--- config.mk ---
export PLATFORM = asap7
export DESIGN_NAME = if_stage_flat
export DESIGN_NICKNAME = d
export VERILOG_FILES = /design/src/rtl/cpu_pkg.sv /design/src/rtl/if_stage_if.sv /design/src/rtl/if_reg.sv /design/src/rtl/if_stage.sv /design/src/flat_wrapper.sv
export SDC_FILE = /design/constraint.sdc
export NUM_CORES = 1
export LEC_CHECK = 0
export BUFFER_PORTS_ARGS = -buffer_cell BUFx2_ASAP7_75t_R
export CAP_MARGIN = 20
export CELL_PAD_IN_SITES_DETAIL_PLACEMENT = 1
export CELL_PAD_IN_SITES_GLOBAL_PLACEMENT = 2
export CORE_MARGIN = 0.5
export CORE_UTILIZATION = 38
export CORNER = TC
export DETAILED_ROUTE_END_ITERATION = 8
export PLACE_DENSITY = 0.92
export SLEW_MARGIN = 20
export SYNTH_ARGS = -nofsm -noshare
export SYNTH_HDL_FRONTEND = slang
export SYNTH_SLANG_ARGS = --single-unit
--- constraint.sdc ---
# times in ps, capacitances in fF
create_clock -name clk -period 455 [get_ports clk]
set_input_delay 45.5 -clock clk [delete_from_list [all_inputs] [get_ports clk]]
set_output_delay 45.5 -clock clk [all_outputs]
set_load 2 [all_outputs]
--- src/rtl/cpu_pkg.sv ---
// Shared CPU definitions: instruction NOP encoding, IF-stage FSM states, reset defaults.
// Latency: n/a (types and constants only).
// Backpressure: n/a.
package cpu_pkg;

  localparam int              WORD_ADDR_W_DEF  = 30;
  localparam int              WORD_DATA_W_DEF  = 32;
  localparam logic [29:0]     RESET_VECTOR_DEF = 30'h0;

  // Encoding loaded into IF/ID whenever the entry is a bubble.
  localparam logic [31:0]     ISA_NOP          = 32'h0000_0000;

  typedef enum logic [1:0] {
    ST_IDLE,
    ST_FETCH,
    ST_KILL,
    ST_HOLD
  } if_state_t;

endpackage

--- src/rtl/if_stage_if.sv ---
// Instruction-bus read channel between the fetch stage (master) and instruction memory (slave).
// Latency: a beat completes in the cycle rdy is high while req is high; req/addr are held until then.
// Backpressure: memory stretches a beat by holding rdy low; the master never withdraws a request.
// Signals: req/addr (master->slave), rd_data/rdy (slave->master).
interface if_stage_if
  import cpu_pkg::*;
#(
  parameter int WORD_ADDR_W = WORD_ADDR_W_DEF,
  parameter int WORD_DATA_W = WORD_DATA_W_DEF
) ();

  logic                   req;
  logic [WORD_ADDR_W-1:0] addr;
  logic [WORD_DATA_W-1:0] rd_data;
  logic                   rdy;

  modport master (output req, output addr, input rd_data, input rdy);
  modport slave  (input req, input addr, output rd_data, output rdy);

endinterface

--- src/rtl/if_reg.sv ---
// IF/ID pipeline register: loads a fetched instruction, inserts bubbles, holds under stall, clears on flush.
// Latency: 1 cycle from ld_* to if_*.
// Backpressure: stall freezes the entry; flush overrides stall.
// Ports: clk, reset_ (sync, active-high), stall, flush, ld_en/ld_pc/ld_insn in; if_pc/if_insn/if_en out.
module if_reg
  import cpu_pkg::*;
#(
  parameter int WORD_ADDR_W = WORD_ADDR_W_DEF,
  parameter int WORD_DATA_W = WORD_DATA_W_DEF
) (
  input  logic                   clk,
  input  logic                   reset_,
  input  logic                   stall,
  input  logic                   flush,
  input  logic                   ld_en,
  input  logic [WORD_ADDR_W-1:0] ld_pc,
  input  logic [WORD_DATA_W-1:0] ld_insn,
  output logic [WORD_ADDR_W-1:0] if_pc,
  output logic [WORD_DATA_W-1:0] if_insn,
  output logic                   if_en
);

  localparam logic [WORD_DATA_W-1:0] NOP = WORD_DATA_W'(ISA_NOP);

  always_ff @(posedge clk) begin
    if (reset_) begin
      if_pc   <= '0;
      if_insn <= NOP;
      if_en   <= 1'b0;
    end else if (flush) begin
      if_insn <= NOP;
      if_en   <= 1'b0;
    end else if (!stall) begin
      if (ld_en) begin
        if_pc   <= ld_pc;
        if_insn <= ld_insn;
        if_en   <= 1'b1;
      end else begin
        // Bubble: if_pc keeps its last value, only the valid bit and opcode are meaningful.
        if_insn <= NOP;
        if_en   <= 1'b0;
      end
    end
  end

endmodule

--- src/rtl/if_stage.sv ---
// Instruction fetch stage: PC, instruction-bus read FSM, 1-entry hold buffer, IF/ID register.
// Latency: 1 instruction/cycle with single-cycle rdy; IF/ID updates the edge the beat completes.
// Backpressure: Stall parks a completing beat in the hold buffer and suppresses new requests.
// Ports: clk, reset_ (sync, active-high), Stall, Flush/NewPC, BrTaken/BrAddr, ibus (master),
//        Busy, IFPC/IFInsn/IFEn; with IF_PERF_CNT_EN defined also FetchCnt/BubbleCnt.
module if_stage
  import cpu_pkg::*;
#(
  parameter int                     WORD_ADDR_W  = WORD_ADDR_W_DEF,
  parameter int                     WORD_DATA_W  = WORD_DATA_W_DEF,
  parameter logic [WORD_ADDR_W-1:0] RESET_VECTOR = WORD_ADDR_W'(RESET_VECTOR_DEF)
) (
  input  logic                   clk,
  input  logic                   reset_,
  input  logic                   Stall,
  input  logic                   Flush,
  input  logic [WORD_ADDR_W-1:0] NewPC,
  input  logic                   BrTaken,
  input  logic [WORD_ADDR_W-1:0] BrAddr,
  if_stage_if.master             ibus,
  output logic                   Busy,
  output logic [WORD_ADDR_W-1:0] IFPC,
  output logic [WORD_DATA_W-1:0] IFInsn,
`ifdef IF_PERF_CNT_EN
  output logic [31:0]            FetchCnt,
  output logic [31:0]            BubbleCnt,
`endif
  output logic                   IFEn
);

  localparam logic [WORD_DATA_W-1:0] NOP = WORD_DATA_W'(ISA_NOP);

  if_state_t              state;
  logic [WORD_ADDR_W-1:0] pc;
  logic [WORD_ADDR_W-1:0] pc_nxt;
  logic [WORD_DATA_W-1:0] hold_dat;
  logic                   bus_req;
  logic [WORD_ADDR_W-1:0] bus_addr;
  logic                   fetch_done;
  logic                   ld_en;
  logic                   deliver;
  logic [WORD_DATA_W-1:0] ld_dat;

  assign ibus.req  = bus_req;
  assign ibus.addr = bus_addr;
  assign Busy      = bus_req & ~ibus.rdy;

  // An instruction is available for IF/ID either straight off the bus or from the parked beat.
  assign fetch_done = (state == ST_FETCH) && ibus.rdy;
  assign ld_en      = fetch_done || (state == ST_HOLD);
  assign deliver    = ld_en && !Flush && !Stall;
  assign ld_dat     = (state == ST_HOLD) ? hold_dat : ibus.rd_data;

  // Branch wins over sequential advance, but the instruction delivered this cycle still goes
  // through (delay slot).
  assign pc_nxt = BrTaken ? BrAddr : (deliver ? pc + WORD_ADDR_W'(1) : pc);

  always_ff @(posedge clk) begin
    if (reset_) begin
      state    <= ST_IDLE;
      pc       <= RESET_VECTOR;
      hold_dat <= NOP;
      bus_req  <= 1'b0;
      bus_addr <= RESET_VECTOR;
    end else if (Flush) begin
      pc      <= NewPC;
      bus_req <= 1'b1;
      // A beat still in flight must be drained before the new address may go out; bus_addr
      // stays on the old address for the ST_KILL wait.
      if ((state == ST_FETCH || state == ST_KILL) && !ibus.rdy) begin
        state <= ST_KILL;
      end else begin
        state    <= ST_FETCH;
        bus_addr <= NewPC;
      end
    end else if (Stall) begin
      case (state)
        ST_IDLE: begin
          state    <= ST_FETCH;
          bus_req  <= 1'b1;
          bus_addr <= pc;
        end
        ST_FETCH: if (ibus.rdy) begin
          state    <= ST_HOLD;
          bus_req  <= 1'b0;
          hold_dat <= ibus.rd_data;
        end
        ST_KILL: if (ibus.rdy) begin
          state    <= ST_FETCH;
          bus_addr <= pc;
        end
        default: ;
      endcase
    end else begin
      pc <= pc_nxt;
      case (state)
        ST_IDLE, ST_HOLD: begin
          state    <= ST_FETCH;
          bus_req  <= 1'b1;
          bus_addr <= pc_nxt;
        end
        ST_FETCH: begin
          if (ibus.rdy) begin
            bus_addr <= pc_nxt;
          end else if (BrTaken) begin
            // The pending beat belongs to the fall-through path; drain and drop it.
            state <= ST_KILL;
          end
        end
        ST_KILL: if (ibus.rdy) begin
          state    <= ST_FETCH;
          bus_addr <= pc_nxt;
        end
        default: ;
      endcase
    end
  end

  if_reg #(
    .WORD_ADDR_W (WORD_ADDR_W),
    .WORD_DATA_W (WORD_DATA_W)
  ) u_if_reg (
    .clk     (clk),
    .reset_  (reset_),
    .stall   (Stall),
    .flush   (Flush),
    .ld_en   (ld_en),
    .ld_pc   (pc),
    .ld_insn (ld_dat),
    .if_pc   (IFPC),
    .if_insn (IFInsn),
    .if_en   (IFEn)
  );

`ifdef IF_PERF_CNT_EN
  logic cnt_fetch;
  logic cnt_bubble;

  assign cnt_fetch  = deliver;
  assign cnt_bubble = Flush || (!Stall && !ld_en);

  always_ff @(posedge clk) begin
    if (reset_) begin
      FetchCnt  <= '0;
      BubbleCnt <= '0;
    end else begin
      if (cnt_fetch && (FetchCnt != 32'hFFFF_FFFF))   FetchCnt  <= FetchCnt + 32'd1;
      if (cnt_bubble && (BubbleCnt != 32'hFFFF_FFFF)) BubbleCnt <= BubbleCnt + 32'd1;
    end
  end
`endif

endmodule

--- src/flat_wrapper.sv ---
// flat-port wrapper written by rule: the top's interface ports become plain ports
module if_stage_flat import cpu_pkg::*;
#(
  parameter int                     WORD_ADDR_W  = WORD_ADDR_W_DEF,
  parameter int                     WORD_DATA_W  = WORD_DATA_W_DEF,
  parameter logic [WORD_ADDR_W-1:0] RESET_VECTOR = WORD_ADDR_W'(RESET_VECTOR_DEF)
)
  (clk, reset_, Stall, Flush, NewPC, BrTaken, BrAddr, Busy, IFPC, IFInsn, IFEn, ibus_req, ibus_addr, ibus_rd_data, ibus_rdy);
  if_stage_if #(.WORD_ADDR_W(WORD_ADDR_W), .WORD_DATA_W(WORD_DATA_W)) ibus_i ();
  input  logic clk;
  input  logic reset_;
  input  logic Stall;
  input  logic Flush;
  input  logic [WORD_ADDR_W-1:0] NewPC;
  input  logic BrTaken;
  input  logic [WORD_ADDR_W-1:0] BrAddr;
  output logic Busy;
  output logic [WORD_ADDR_W-1:0] IFPC;
  output logic [WORD_DATA_W-1:0] IFInsn;
  output logic IFEn;
  output wire logic [$bits(ibus_i.req)-1:0] ibus_req;
  output wire logic [$bits(ibus_i.addr)-1:0] ibus_addr;
  input wire logic [$bits(ibus_i.rd_data)-1:0] ibus_rd_data;
  input wire logic [$bits(ibus_i.rdy)-1:0] ibus_rdy;
  assign ibus_req = ibus_i.req;
  assign ibus_addr = ibus_i.addr;
  assign ibus_i.rd_data = ibus_rd_data;
  assign ibus_i.rdy = ibus_rdy;
  if_stage #(.WORD_ADDR_W(WORD_ADDR_W), .WORD_DATA_W(WORD_DATA_W), .RESET_VECTOR(RESET_VECTOR)) u_core (.clk(clk), .reset_(reset_), .Stall(Stall), .Flush(Flush), .NewPC(NewPC), .BrTaken(BrTaken), .BrAddr(BrAddr), .ibus(ibus_i), .Busy(Busy), .IFPC(IFPC), .IFInsn(IFInsn), .IFEn(IFEn));
endmodule
-- Word-level counts from Yosys, hierarchy flattened
Cells that the tools add are included.
- equality and inequality tests: 13
- mux-type cells: 28
- reductions and logical operators: 19
- bitwise gates (word level): 4
- add/subtract/negate cells: 1
- operators by type and width (kind ; number):
    30-bit 2-to-1 mux ; 9
    30-bit case mux with 2 select lines ; 2
    32-bit 2-to-1 mux ; 2
    30-bit by 1-bit adder with 30-bit output (second input constant) ; 1
    4-bit != test (second input constant) ; 4
    2-bit 2-to-1 mux ; 7
    4-bit by 1-bit != test with 1-bit output (second input constant) ; 3
    2-bit case mux with 3 select lines ; 2
    4-bit AND reduction ; 3
    3-bit AND reduction ; 2
    2-bit OR reduction ; 3
    1-bit 2-to-1 mux ; 5
    5-bit by 1-bit != test with 1-bit output (second input constant) ; 1
    2-bit == test (second input constant) ; 2
    1-bit logical AND ; 4
    1-bit zero test ; 3
    1-bit inverter ; 3
    3-bit nonzero test ; 1
    2-bit by 1-bit == test with 1-bit output (second input constant) ; 1
    2-bit zero test ; 1
    1-bit logical OR ; 2
    2-bit by 1-bit != test with 1-bit output (second input constant) ; 1
    2-bit != test (second input constant) ; 1
    1-bit case mux with 2 select lines ; 1
    1-bit bitwise AND ; 1
- register bits after elaboration: 158
- logic and storage cells: 73
- output and inout bits: 95
- input bits: 98

-- Depth between registers and ports, before layout
Gate-level depths: netlist (run 1).
- depth in word-level cells: 11
- mapped depth: 9
- gate-level depth less buffers: 6

-- Cells and area by module
Synthesis (run 1) repeated with hierarchy kept, for this count alone.
- cell total of the unflattened synthesis: 1012
- area, all modules: 124.644 um2
- by module, submodules not included (module ; cells an instance ; instances ; area an instance (um2) ; seq. area each (um2)):
    if_stage ; 691 ; 1 ; 84.477 ; 27.702
    if_reg ; 321 ; 1 ; 40.168 ; 18.371

-- Worst setup path after synthesis (run 1)
No wires, ideal clock.
- path kind: register to register
- start: register u_core.pc[2]
- end: register u_core.pc[29]
- library setup time: 17.9 ps
- period minus slack after synthesis: 325.8 ps
- data required time: 437.1 ps
- buffers on the path: 2
- stages on the path, launching flop included: 9
- arrival time: 307.9 ps
- slack: 129.2 ps
- cells stage by stage: DFFHQNx1 > OR4x2 > OR2x2 > OR3x1 > BUFx4f > BUFx4f > OA211x2 > AOI211x1 > OA21x2
- cells in the longest elaborated chain, start to end: 5
- ends and longest elaborated chain (element ; RTL line ; text):
    from (decl) ; if_stage.sv:34 ; logic [WORD_ADDR_W-1:0] pc;
    from (signal assigned) ; if_stage.sv:66 ; pc <= NewPC;
    from (signal assigned) ; if_stage.sv:95 ; pc <= pc_nxt;
    30-bit by 1-bit adder with 30-bit output ; if_stage.sv:56 ; assign pc_nxt = BrTaken ? BrAddr : (deliver ? pc + WORD_ADDR_W'(1) : pc);
    30-bit 2-to-1 mux (2 in a row) ; if_stage.sv:56 ;
    30-bit 2-to-1 mux ; if_stage.sv:76 ; end else if (Stall) begin
    30-bit 2-to-1 mux ; if_stage.sv:65 ; end else if (Flush) begin
No other way between the ends. The select of a mux whose other input is x is not followed.
A chain may end at the register's enable or synchronous reset.

-- Worst setup path in the final report (run 1)
- start: register u_core.pc[3]
- end: register u_core.bus_addr[29] (netlist: u_core.ibus.addr[29])
- cells in the longest elaborated chain, start to end: 7
- ends and longest elaborated chain (element ; RTL line ; text):
    30-bit by 1-bit adder with 30-bit output * ; if_stage.sv:56 ;
    30-bit 2-to-1 mux * (2 in a row) ; if_stage.sv:56 ;
    30-bit 2-to-1 mux ; if_stage.sv:103, if_stage.sv:110 ;
    30-bit case mux with 2 select lines * ; if_stage.sv:96 ; case (state)
    30-bit 2-to-1 mux * ; if_stage.sv:76 ;
    30-bit 2-to-1 mux * ; if_stage.sv:65 ;
    to (signal assigned) ; if_stage.sv:100 ; bus_addr <= pc_nxt;
    to (signal assigned) ; if_stage.sv:104 ; bus_addr <= pc_nxt;
    to (signal assigned) ; if_stage.sv:112 ; bus_addr <= pc_nxt;
    to (decl) ; if_stage.sv:38 ; logic [WORD_ADDR_W-1:0] bus_addr;
Every way passes the cells marked *; elsewhere a longest branch is shown, timed or not. The select of a mux whose other input is x is not followed.

==> impl_metrics.toml, run 1 <==
[clocking]
cts_resized = 0
clock_latency_ps = 86
postCtsSetupBuffers = 0
clkTransAtPathRegs_ps = 18
cts_buffer_depth = 2
cts_tree = "done"
cts_htree_levels = 4
cts_buffers = 17
cts_root_buffer = "BUFx4"
cts.sinks = 158
ctsHoldBuffers = 34

[routing]
drtIter0Drc = 177
drc = 0
routed_wirelength_um = 3030
wl_m2_um = 1320
routed_via_density = 7.28
wl_per_cell_um = 2.34
antenna_left = 0
vias = 9428
wl_m3_um = 1390
firstDrtPassIters = 4
wl_m4_um = 227

[logic_synthesis]
synth_xor_area_frac = 0.0122
synth_top_area_frac = 0.386
synth_nets = 1062
synth_top_area_cell = "DFFHQNx1"
ys_seq_area_frac = 0.386
synth_compound_area_frac = 0.280
synth_simple_gate_area_share = 0.223
ys_top_cells_by_area = "DFFHQNx1 39%, OA211x2 6.6%, NAND2x1 5.1%"
synth_adder_area_share = 0
synth_comb_area_leader = "compound AO/OA/AOI/OAI gates"
netlist_area_um2 = 119
ys_types = 32
syn_avg_cell_area_um2 = 0.124
synthCells = 964
yosys_warnings = 1
ys_seq_elements = 158

[sta]
setup_viol = 0
fmax_ghz = 2.77
slew_headroom = 0.324
skew_ps = 6.05
worst_pin_slew_ps = 216
fin_tns_setup_ps = 0
rsz0062_at_grt = "false"
holdWs_ps = 4.15
period_share = 0.795
hold_viol = 0
period_minus_slack_ps = 362
maxSlewViolCount = 0

[power_and_ir_drop]
p_seq_frac = 0.408
p_int_mw = 0.831
ir_drop_uv = 3030
finalPower_mw = 1.11
pwr_density_cell_nw_per_um2 = 7730
switching_power_mw = 0.283
pwr-share-comb = 0.156
p_leak_nw = 132
pwr-share-clk = 0.435
sw_frac_of_total = 0.254

[global_route]
grt_pass1_wl_um = 4600
grt.overflow.total = 0
grt_pass1_vias = 8874
grt_max_degree = 81
grt_usage = 0.105

[placed_design]
dpl_cell_area_um2 = 133
dp_hpwl_um = 2130
io_buffers = 192
place_congestion = 0.564

[floorplanning]
die_area_um2 = 350
fp.coreArea_um2 = 310
die_w_um = 18.7
rows = 65
num_io_pins = 193
chipHeight_um = 18.7
initial_core_util = 0.385

[worst_setup_path]
critical_path_class = "reg -> reg"
start_kind = "flip-flop"
arrival_ps = 433
crit_required_ps = 527
critPathMaxFanout = 17
endpoint_kind = "flip-flop"

[layout]
antenna_cells = 0
design_area_um2 = 144
nFillCells = 2036
multiInputGateArea_um2 = 61.5
regArea_um2 = 46.1
area_growth_pct = 20.9
final_util = 0.465
nNetsFinal = 1250
drive_gt1_frac = 0.445

[hold_path]
hold_class = "in -> reg"

[outcome]
status = "finished, final reports clean"

[run]
cap_violations = 0
[cells by family (layout without fill, tap and decap cells)]
kind of cell              count (synthesis)  count (layout)
buffers and inverters                   214             415
AOI/OAI and AO/OA                       287             287
xor gates and xnor gates                  9               9
DFF                                     158             158
and+or+nand+nor                         296             296
[state kept, by name (all words and copies together), names as in the netlist]
| register | flops |
|---|---|
| u_core.hold_dat | 32 |
| u_core.ibus.addr | 30 |
| u_core.ibus.req | 1 |
| u_core.pc | 30 |
| u_core.state | 2 |
| u_core.u_if_reg.if_en | 1 |
| u_core.u_if_reg.if_insn | 32 |
| u_core.u_if_reg.if_pc | 30 |
[path summary, 6_finish.rpt]
kind	from	endpoint	slack, ps	depth (start not counted)
setup reg to reg	u_core.pc[3]	u_core.ibus.addr[29]	93	6
hold / removal	BrAddr[4]	u_core.pc[4]	4	4
hold reg to reg	u_core.ibus.addr[4]	u_core.ibus.addr[4]	61	1
setup / recovery	u_core.pc[3]	u_core.ibus.addr[29]	93	6
[synthesized netlist by cell type]
library cell  instances
AND3x1               51
AO32x1               34
AO221x1               5
NOR2x2                1
OR5x1                 5
AND2x2               53
OR3x2                 1
NOR2x1               33
OA211x2              68
OR2x2                47
OA31x2                9
NAND2x1              70
NOR3x1                4
BUFx2                74
OR4x2                 2
OR3x1                18
INVx1               137
XNOR2x1               1
AOI211x1             17
AO21x1               68
OA21x2               46
AND4x1                1
AO211x2               3
OR5x2                 1
AOI21x1              25
XNOR2x2               8
OR4x1                 9
BUFx3                 1
DFFHQNx1            158
OAI21x1              10
AOI221x1              2
BUFx4f                2
[per-stage QoR]
| step | cells | setup WS (ps) |
|---|---|---|
| 6_report | 1295 | 93.4 |
| 5_1_grt | 1295 | 83.4 |
| 4_1_cts | 1290 | 96.2 |
| 3_5_place_dp | 1224 | 59.7 |
| 3_3_place_gp | 1224 | 63.6 |
| 2_1_floorplan | 964 | 129 |
[worst max-delay path, cell delays in order (launching register included)]
cell      delay, ps
DFFHQNx1         65
OR4x2            62
OR2x2            35
OR3x1            85
OA211x2          54
AOI211x1         17
OA21x2           26
[cell type report]
| cell class | count | share of cell area |
|---|---|---|
| clock buffer | 25 | 0.0435 |
| multi-input combinational | 592 | 0.426 |
| inverter | 137 | 0.0417 |
| tap | 130 | 0.0263 |
| timing repair buffer | 246 | 0.132 |
| clock inverter | 7 | 0.0109 |
| sequential | 158 | 0.319 |
[layer usage]
layer / vias to the layer above / share of wire / global-route usage
M1: 3646 / - / -
M2: 5151 / 0.44 / 0.265
M3: 511 / 0.46 / 0.202
M4: 120 / 0.075 / 0.0208
M5: 0 / 0.030 / 0.0257
M6: 0 / 0 / 0
M7: - / 0 / 0
[cells in the final DEF, fill, tap and decap left out, drive strengths merged, types with 3 or more instances in the layout]
cell type	synthesis	layout
XNOR2	9	9
NOR2	34	34
OR4	11	11
OA31	9	9
AOI211	17	17
OR3	19	19
AND2	53	53
OR2	47	47
INV	137	140
AO21	68	68
AO211	3	3
OA21	46	46
NOR3	4	4
BUF	77	271
AND3	51	51
OA211	68	68
AOI21	25	25
OAI21	10	10
AO32	34	34
NAND2	70	70
CKINVDC	0	4
AO221	5	5
DFFHQN	158	158
OR5	6	6
[power groups by stage]
| stage | sequential (mW) | clock [mW] | combinational (mW) |
|---|---|---|---|
| after floorplan | 0.466 | 0 | 0.125 |
| after global placement | 0.469 | 0 | 0.166 |
| after detailed placement | 0.469 | 0 | 0.167 |
| after CTS | 0.455 | 0.489 | 0.173 |
| after global routing | 0.456 | 0.499 | 0.183 |
| final | 0.455 | 0.485 | 0.174 |
Power figures use the tool's default switching activity.
==> run 2: changes to the inputs <==
--- a/config.mk
+++ b/config.mk
@@ -10,10 +10,10 @@
 export CELL_PAD_IN_SITES_DETAIL_PLACEMENT = 1
 export CELL_PAD_IN_SITES_GLOBAL_PLACEMENT = 2
 export CORE_MARGIN = 0.5
-export CORE_UTILIZATION = 38
+export CORE_UTILIZATION = 32
 export CORNER = TC
 export DETAILED_ROUTE_END_ITERATION = 8
-export PLACE_DENSITY = 0.92
+export PLACE_DENSITY = 0.83
 export SLEW_MARGIN = 20
 export SYNTH_ARGS = -nofsm -noshare
 export SYNTH_HDL_FRONTEND = slang
==> constraint.sdc (replaced) <==
# times in ps, capacitances in fF
create_clock -name clk -period 310 [get_ports clk]
set_input_delay 31 -clock clk [delete_from_list [all_inputs] [get_ports clk]]
set_output_delay 31 -clock clk [all_outputs]
set_load 2 [all_outputs]
==> run 2 against run 1 <==
The run now ends with negative setup slack unresolved. Maximum frequency increased by 16%. Register-to-register slack got worse by 95 ps. Combinational power increased by 64%. Sequential power is 46% higher. Critical endpoint unchanged. Highest routed layer unchanged.
==> impl_metrics.toml, run 2 (same netlist as run 1, synthesis figures left out) <==
[routing]
drtIter0Drc = 275
wl_per_cell_um = 2.31
antenna_left = 0
vias = 9818
firstDrtPassIters = 4
routed_via_density = 6.97
drc = 0
routed_wirelength_um = 3250

[layout]
design_area_um2 = 151
antenna_cells = 0
nNetsFinal = 1352
layout_common_cells = "300 x BUFx2, 158 x DFFHQNx1, 135 x INVx1"
drive_gt1_frac = 0.490
final_util = 0.409
nFillCells = 2332
top_regs = "u_core.hold_dat x32, u_core.u_if_reg.if_insn x32"
final_cell_count_no_fill = 1409
final_common_cell = "BUFx2"
area_growth_pct = 26.4

[floorplanning]
die_w_um = 20.3
chipHeight_um = 20.3
num_io_pins = 193
initial_core_util = 0.324
fp.coreArea_um2 = 369
rows = 71
die_area_um2 = 412

[clocking]
cts_buffers = 17
cts.sinks = 158
cts_tree = "done"
cts_buffer_depth = 2
cts_root_buffer = "BUFx4"
clkTransAtPathRegs_ps = 17
cts_htree_levels = 4
cts_resized = 0
clock_latency_ps = 87

[worst_setup_path]
start_kind = "flip-flop"
crit_required_ps = 384
endpoint_kind = "flip-flop"
critical_path_class = "reg -> reg"
crit_chain = "OR4x2 > OR4x1 > OR5x2 > OA211x2 > AOI211x1 > OA21x2"
cpPeakStageDelay_ps = 72
critPathMaxFanout = 6
cp_num_buf_inv = 0
critPathTopFamily = "simple AND/OR/NAND/NOR gates"
arrival_ps = 386
cp_slowest_cell = "OR5x2"

[run]
cap_violations = 0

[sta]
period_share = 1.01
setup_ws_ps = -1.94
holdWs_ps = 4.29
hold_viol = 0
rsz0062_at_grt = "true"
worst_pin_slew_ps = 117
fmax_ghz = 3.21
skew_ps = 5.99
period_minus_slack_ps = 312
maxSlewViolCount = 0
slew_headroom = 0.634
setup_viol = 2

[power_and_ir_drop]
finalPower_mw = 1.56
ir_drop_uv = 3550
pwr_density_cell_nw_per_um2 = 10400
p_leak_nw = 140

[outcome]
violations = "negative setup slack"
status = "finished, violations left"

[placed_design]
dp_hpwl_um = 2260
dpl_cell_area_um2 = 137
place_congestion = 0.565
post-place-cells = 1267
io_buffers = 192

[hold_path]
hold_class = "in -> reg"

[global_route]
grt.overflow.total = 0
grt_pass1_wl_um = 4980
grt_max_degree = 66
grt_pass1_vias = 9343
grt_usage = 0.0961
[run 2: cell count changes in the layout (fill, tap and decap cells not counted), moves of 2 or more]
cell	change
BUFx4f	+3
BUFx3	+29
BUFx24	-4
BUFx2	+70
INVx5	+3
BUFx10	+5
CKINVDCx5p33	-2
[run 2: layer usage]
metal	global-route usage	vias up	wire, um
M1	-	3850	-
M2	0.233	5336	1390
M3	0.188	529	1530
M4	0.0256	103	252
M5	0.0224	0	78
M6	0	0	0
M7	0	-	0
[run 2: per-stage QoR]
step | setup slack (ps) | setup TNS, ps
2_1_floorplan | -6.21 | -12.2
3_3_place_gp | -0.605 | -0.828
3_5_place_dp | -2.51 | -4.47
4_1_cts | -0.920 | -1.59
5_1_grt | -12.3 | -42.3
6_report | -1.94 | -3.79
[run 2: power breakdown]
group          internal (mW)  switching, mW  leakage, nW
clock network          0.360          0.255         8.63
logic                  0.144          0.141         96.0
registers              0.645         0.0196         35.2
total                   1.15          0.415          140
[run 2: area by class of cell]
class	count	area, um2	area share
Tap cell	142	4.14	0.0275
Multi-Input combinational cell	592	61.5	0.408
Clock inverter	7	0.889	0.00590
Inverter	137	6.02	0.0399
Timing Repair Buffer	348	26.9	0.178
Clock buffer	25	5.21	0.0345
Sequential cell	158	46.1	0.306
[run 2: final timing paths]
check | from | end | slack, ps | depth (start not counted)
max | u_core.pc[16] | u_core.ibus.addr[29] | -2 | 6
min | BrAddr[23] | u_core.ibus.addr[23] | 4 | 5
max reg2reg | u_core.pc[16] | u_core.ibus.addr[29] | -2 | 6
min reg2reg | u_core.ibus.addr[4] | u_core.ibus.addr[4] | 63 | 1
[run 2: timing repair]
item,CTS,global route
setup buffers,0,2
setup endpoints to repair,2,8
cloned,0,0
pin swaps,1,3
hold endpoints to repair,79,4
hold buffers,105,3
[run 2: tightest hold or removal path, stage by stage]
cell and delay, ps:
BUFx2 15, AND3x1 15, AOI211x1 12, OA21x2 22
AOI21x1 9
==> run 3: changes to the inputs <==
--- a/config.mk
+++ b/config.mk
@@ -14,6 +14,7 @@
 export CORNER = TC
 export DETAILED_ROUTE_END_ITERATION = 8
 export PLACE_DENSITY = 0.83
+export SKIP_CTS_REPAIR_TIMING = 1
 export SLEW_MARGIN = 20
 export SYNTH_ARGS = -nofsm -noshare
 export SYNTH_HDL_FRONTEND = slang
==> run 3 against run 2 <==
Critical path type unchanged. Clock power barely moved. Global-route usage fell by 0.34 points. Largest cell class unchanged. Largest power group unchanged. Via count barely moved. The flow still finishes with violations (negative setup slack).
==> impl_metrics.toml, run 3 (same netlist as run 1, synthesis figures left out) <==
[worst_setup_path]
endpoint_kind = "flip-flop"
critical_path_class = "reg -> reg"
start_kind = "flip-flop"
ff2ff_setup_slack_ps = -2
endpoint = "u_core.ibus.addr[29]"
crit_required_ps = 384
r2r-end = "u_core.ibus.addr[29]"
startpoint = "u_core.pc[16]"
critPathMaxFanout = 6
r2r_start = "u_core.pc[16]"
r2r_cells = 6
arrival_ps = 386

[sta]
maxSlewViolCount = 0
worst_pin_slew_ps = 125
holdWs_ps = 3.66
setup_ws_ps = -1.79
slew_headroom = 0.610
hold_viol = 0
fin_tns_setup_ps = -3.46
fmax_ghz = 3.21
skew_ps = 6.02
period_minus_slack_ps = 312
rsz0062_at_grt = "true"
period_share = 1.01
setup_viol = 2

[clocking]
cts_buffers = 17
cts_htree_levels = 4
cts_tree = "done"
clkTransAtPathRegs_ps = 17
cts_buffer_depth = 2
clock_latency_ps = 87
cts_root_buffer = "BUFx4"
cts.sinks = 158

[floorplanning]
die_w_um = 20.3
rows = 71
fp.coreArea_um2 = 369
die_area_um2 = 412
initial_core_util = 0.324
chipHeight_um = 20.3
num_io_pins = 193

[run]
cap_violations = 0

[routing]
wl_m3_um = 1520
wl_m2_um = 1380
wl_m4_um = 257
firstDrtPassIters = 4
vias = 9823
wl_per_cell_um = 2.31
routed_wirelength_um = 3250
drc = 0
drtIter0Drc = 264
routed_via_density = 7.00
antenna_left = 0

[layout]
top_regs = "u_core.hold_dat x32, u_core.u_if_reg.if_insn x32"
antenna_cells = 0
nNetsFinal = 1346
layout_common_cells = "296 x BUFx2, 158 x DFFHQNx1, 135 x INVx1"
nFillCells = 2323
area_growth_pct = 26.0
design_area_um2 = 150
drive_gt1_frac = 0.488
final_common_cell = "BUFx2"

[global_route]
grt_pass1_wl_um = 4770
grt_usage = 0.0927
grt_pass1_vias = 8782
grt_max_degree = 66
grt.overflow.total = 0

[power_and_ir_drop]
pwr-share-comb = 0.181
pwr_density_cell_nw_per_um2 = 10400
p_int_mw = 1.15
p_leak_nw = 139
ir_drop_uv = 3540
pwr-share-clk = 0.393
p_seq_frac = 0.426
switching_power_mw = 0.414
sw_frac_of_total = 0.265
finalPower_mw = 1.56

[outcome]
status = "finished, violations left"
violations = "negative setup slack"

[placed_design]
io_buffers = 192
place_congestion = 0.565
dp_hpwl_um = 2260
dpl_cell_area_um2 = 137

[hold_path]
hold_class = "in -> reg"
run 3: how the worst min path moves through the flow:
stage	depth (start not counted)	from	slack, ps	to
floorplan	2	NewPC[4]	41	u_core.pc[4]
global placement	3	NewPC[4]	61	u_core.pc[4]
detailed placement	3	NewPC[4]	61	u_core.pc[4]
CTS	3	NewPC[4]	-36	u_core.pc[4]
global route	5	NewPC[2]	0.2	u_core.pc[2]
finish	5	NewPC[2]	4	u_core.pc[2]
run 3: power groups by stage:
stage / Sequential [mW] / Combinational [mW] / Clock, mW
after floorplan: 0.683 / 0.184 / 0
after global placement: 0.685 / 0.258 / 0
after detailed placement: 0.685 / 0.259 / 0
after CTS: 0.665 / 0.260 / 0.621
after global routing: 0.666 / 0.298 / 0.637
final: 0.665 / 0.283 / 0.614
run 3: layer usage:
| layer | global-route usage | vias to the layer above | share of wire |
|---|---|---|---|
| M7 | 0 | - | 0 |
| M6 | 0 | 0 | 0 |
| M5 | 0.0225 | 0 | 0.027 |
| M4 | 0.0266 | 112 | 0.079 |
| M3 | 0.178 | 559 | 0.47 |
| M2 | 0.226 | 5314 | 0.43 |
| M1 | - | 3838 | - |
run 3: per-stage QoR:
stage,setup WS (ps),util,instances
final,-1.79,0.408,1403
after global routing,-11.7,0.408,1403
after CTS,-1.91,0.387,1299
after detailed placement,-2.51,0.371,1267
after global placement,-0.605,0.371,1267
after floorplan,-6.21,-,964
run 3: area by class of cell:
class                      count  area, um2  share of cell area
clock inverter                 7      0.889             0.00592
multi-input combinational    592       61.5               0.409
tap                          142       4.14              0.0276
sequential                   158       46.1               0.307
timing repair buffer         342       26.4               0.176
inverter                     137       6.02              0.0401
clock buffer                  25       5.21              0.0346
run 3: worst max-delay path, cell delays in order (launching register included):
cell	delay, ps
DFFHQNx1	54
OR4x2	51
OR4x1	38
OR5x2	72
OA211x2	39
AOI211x1	19
OA21x2	25
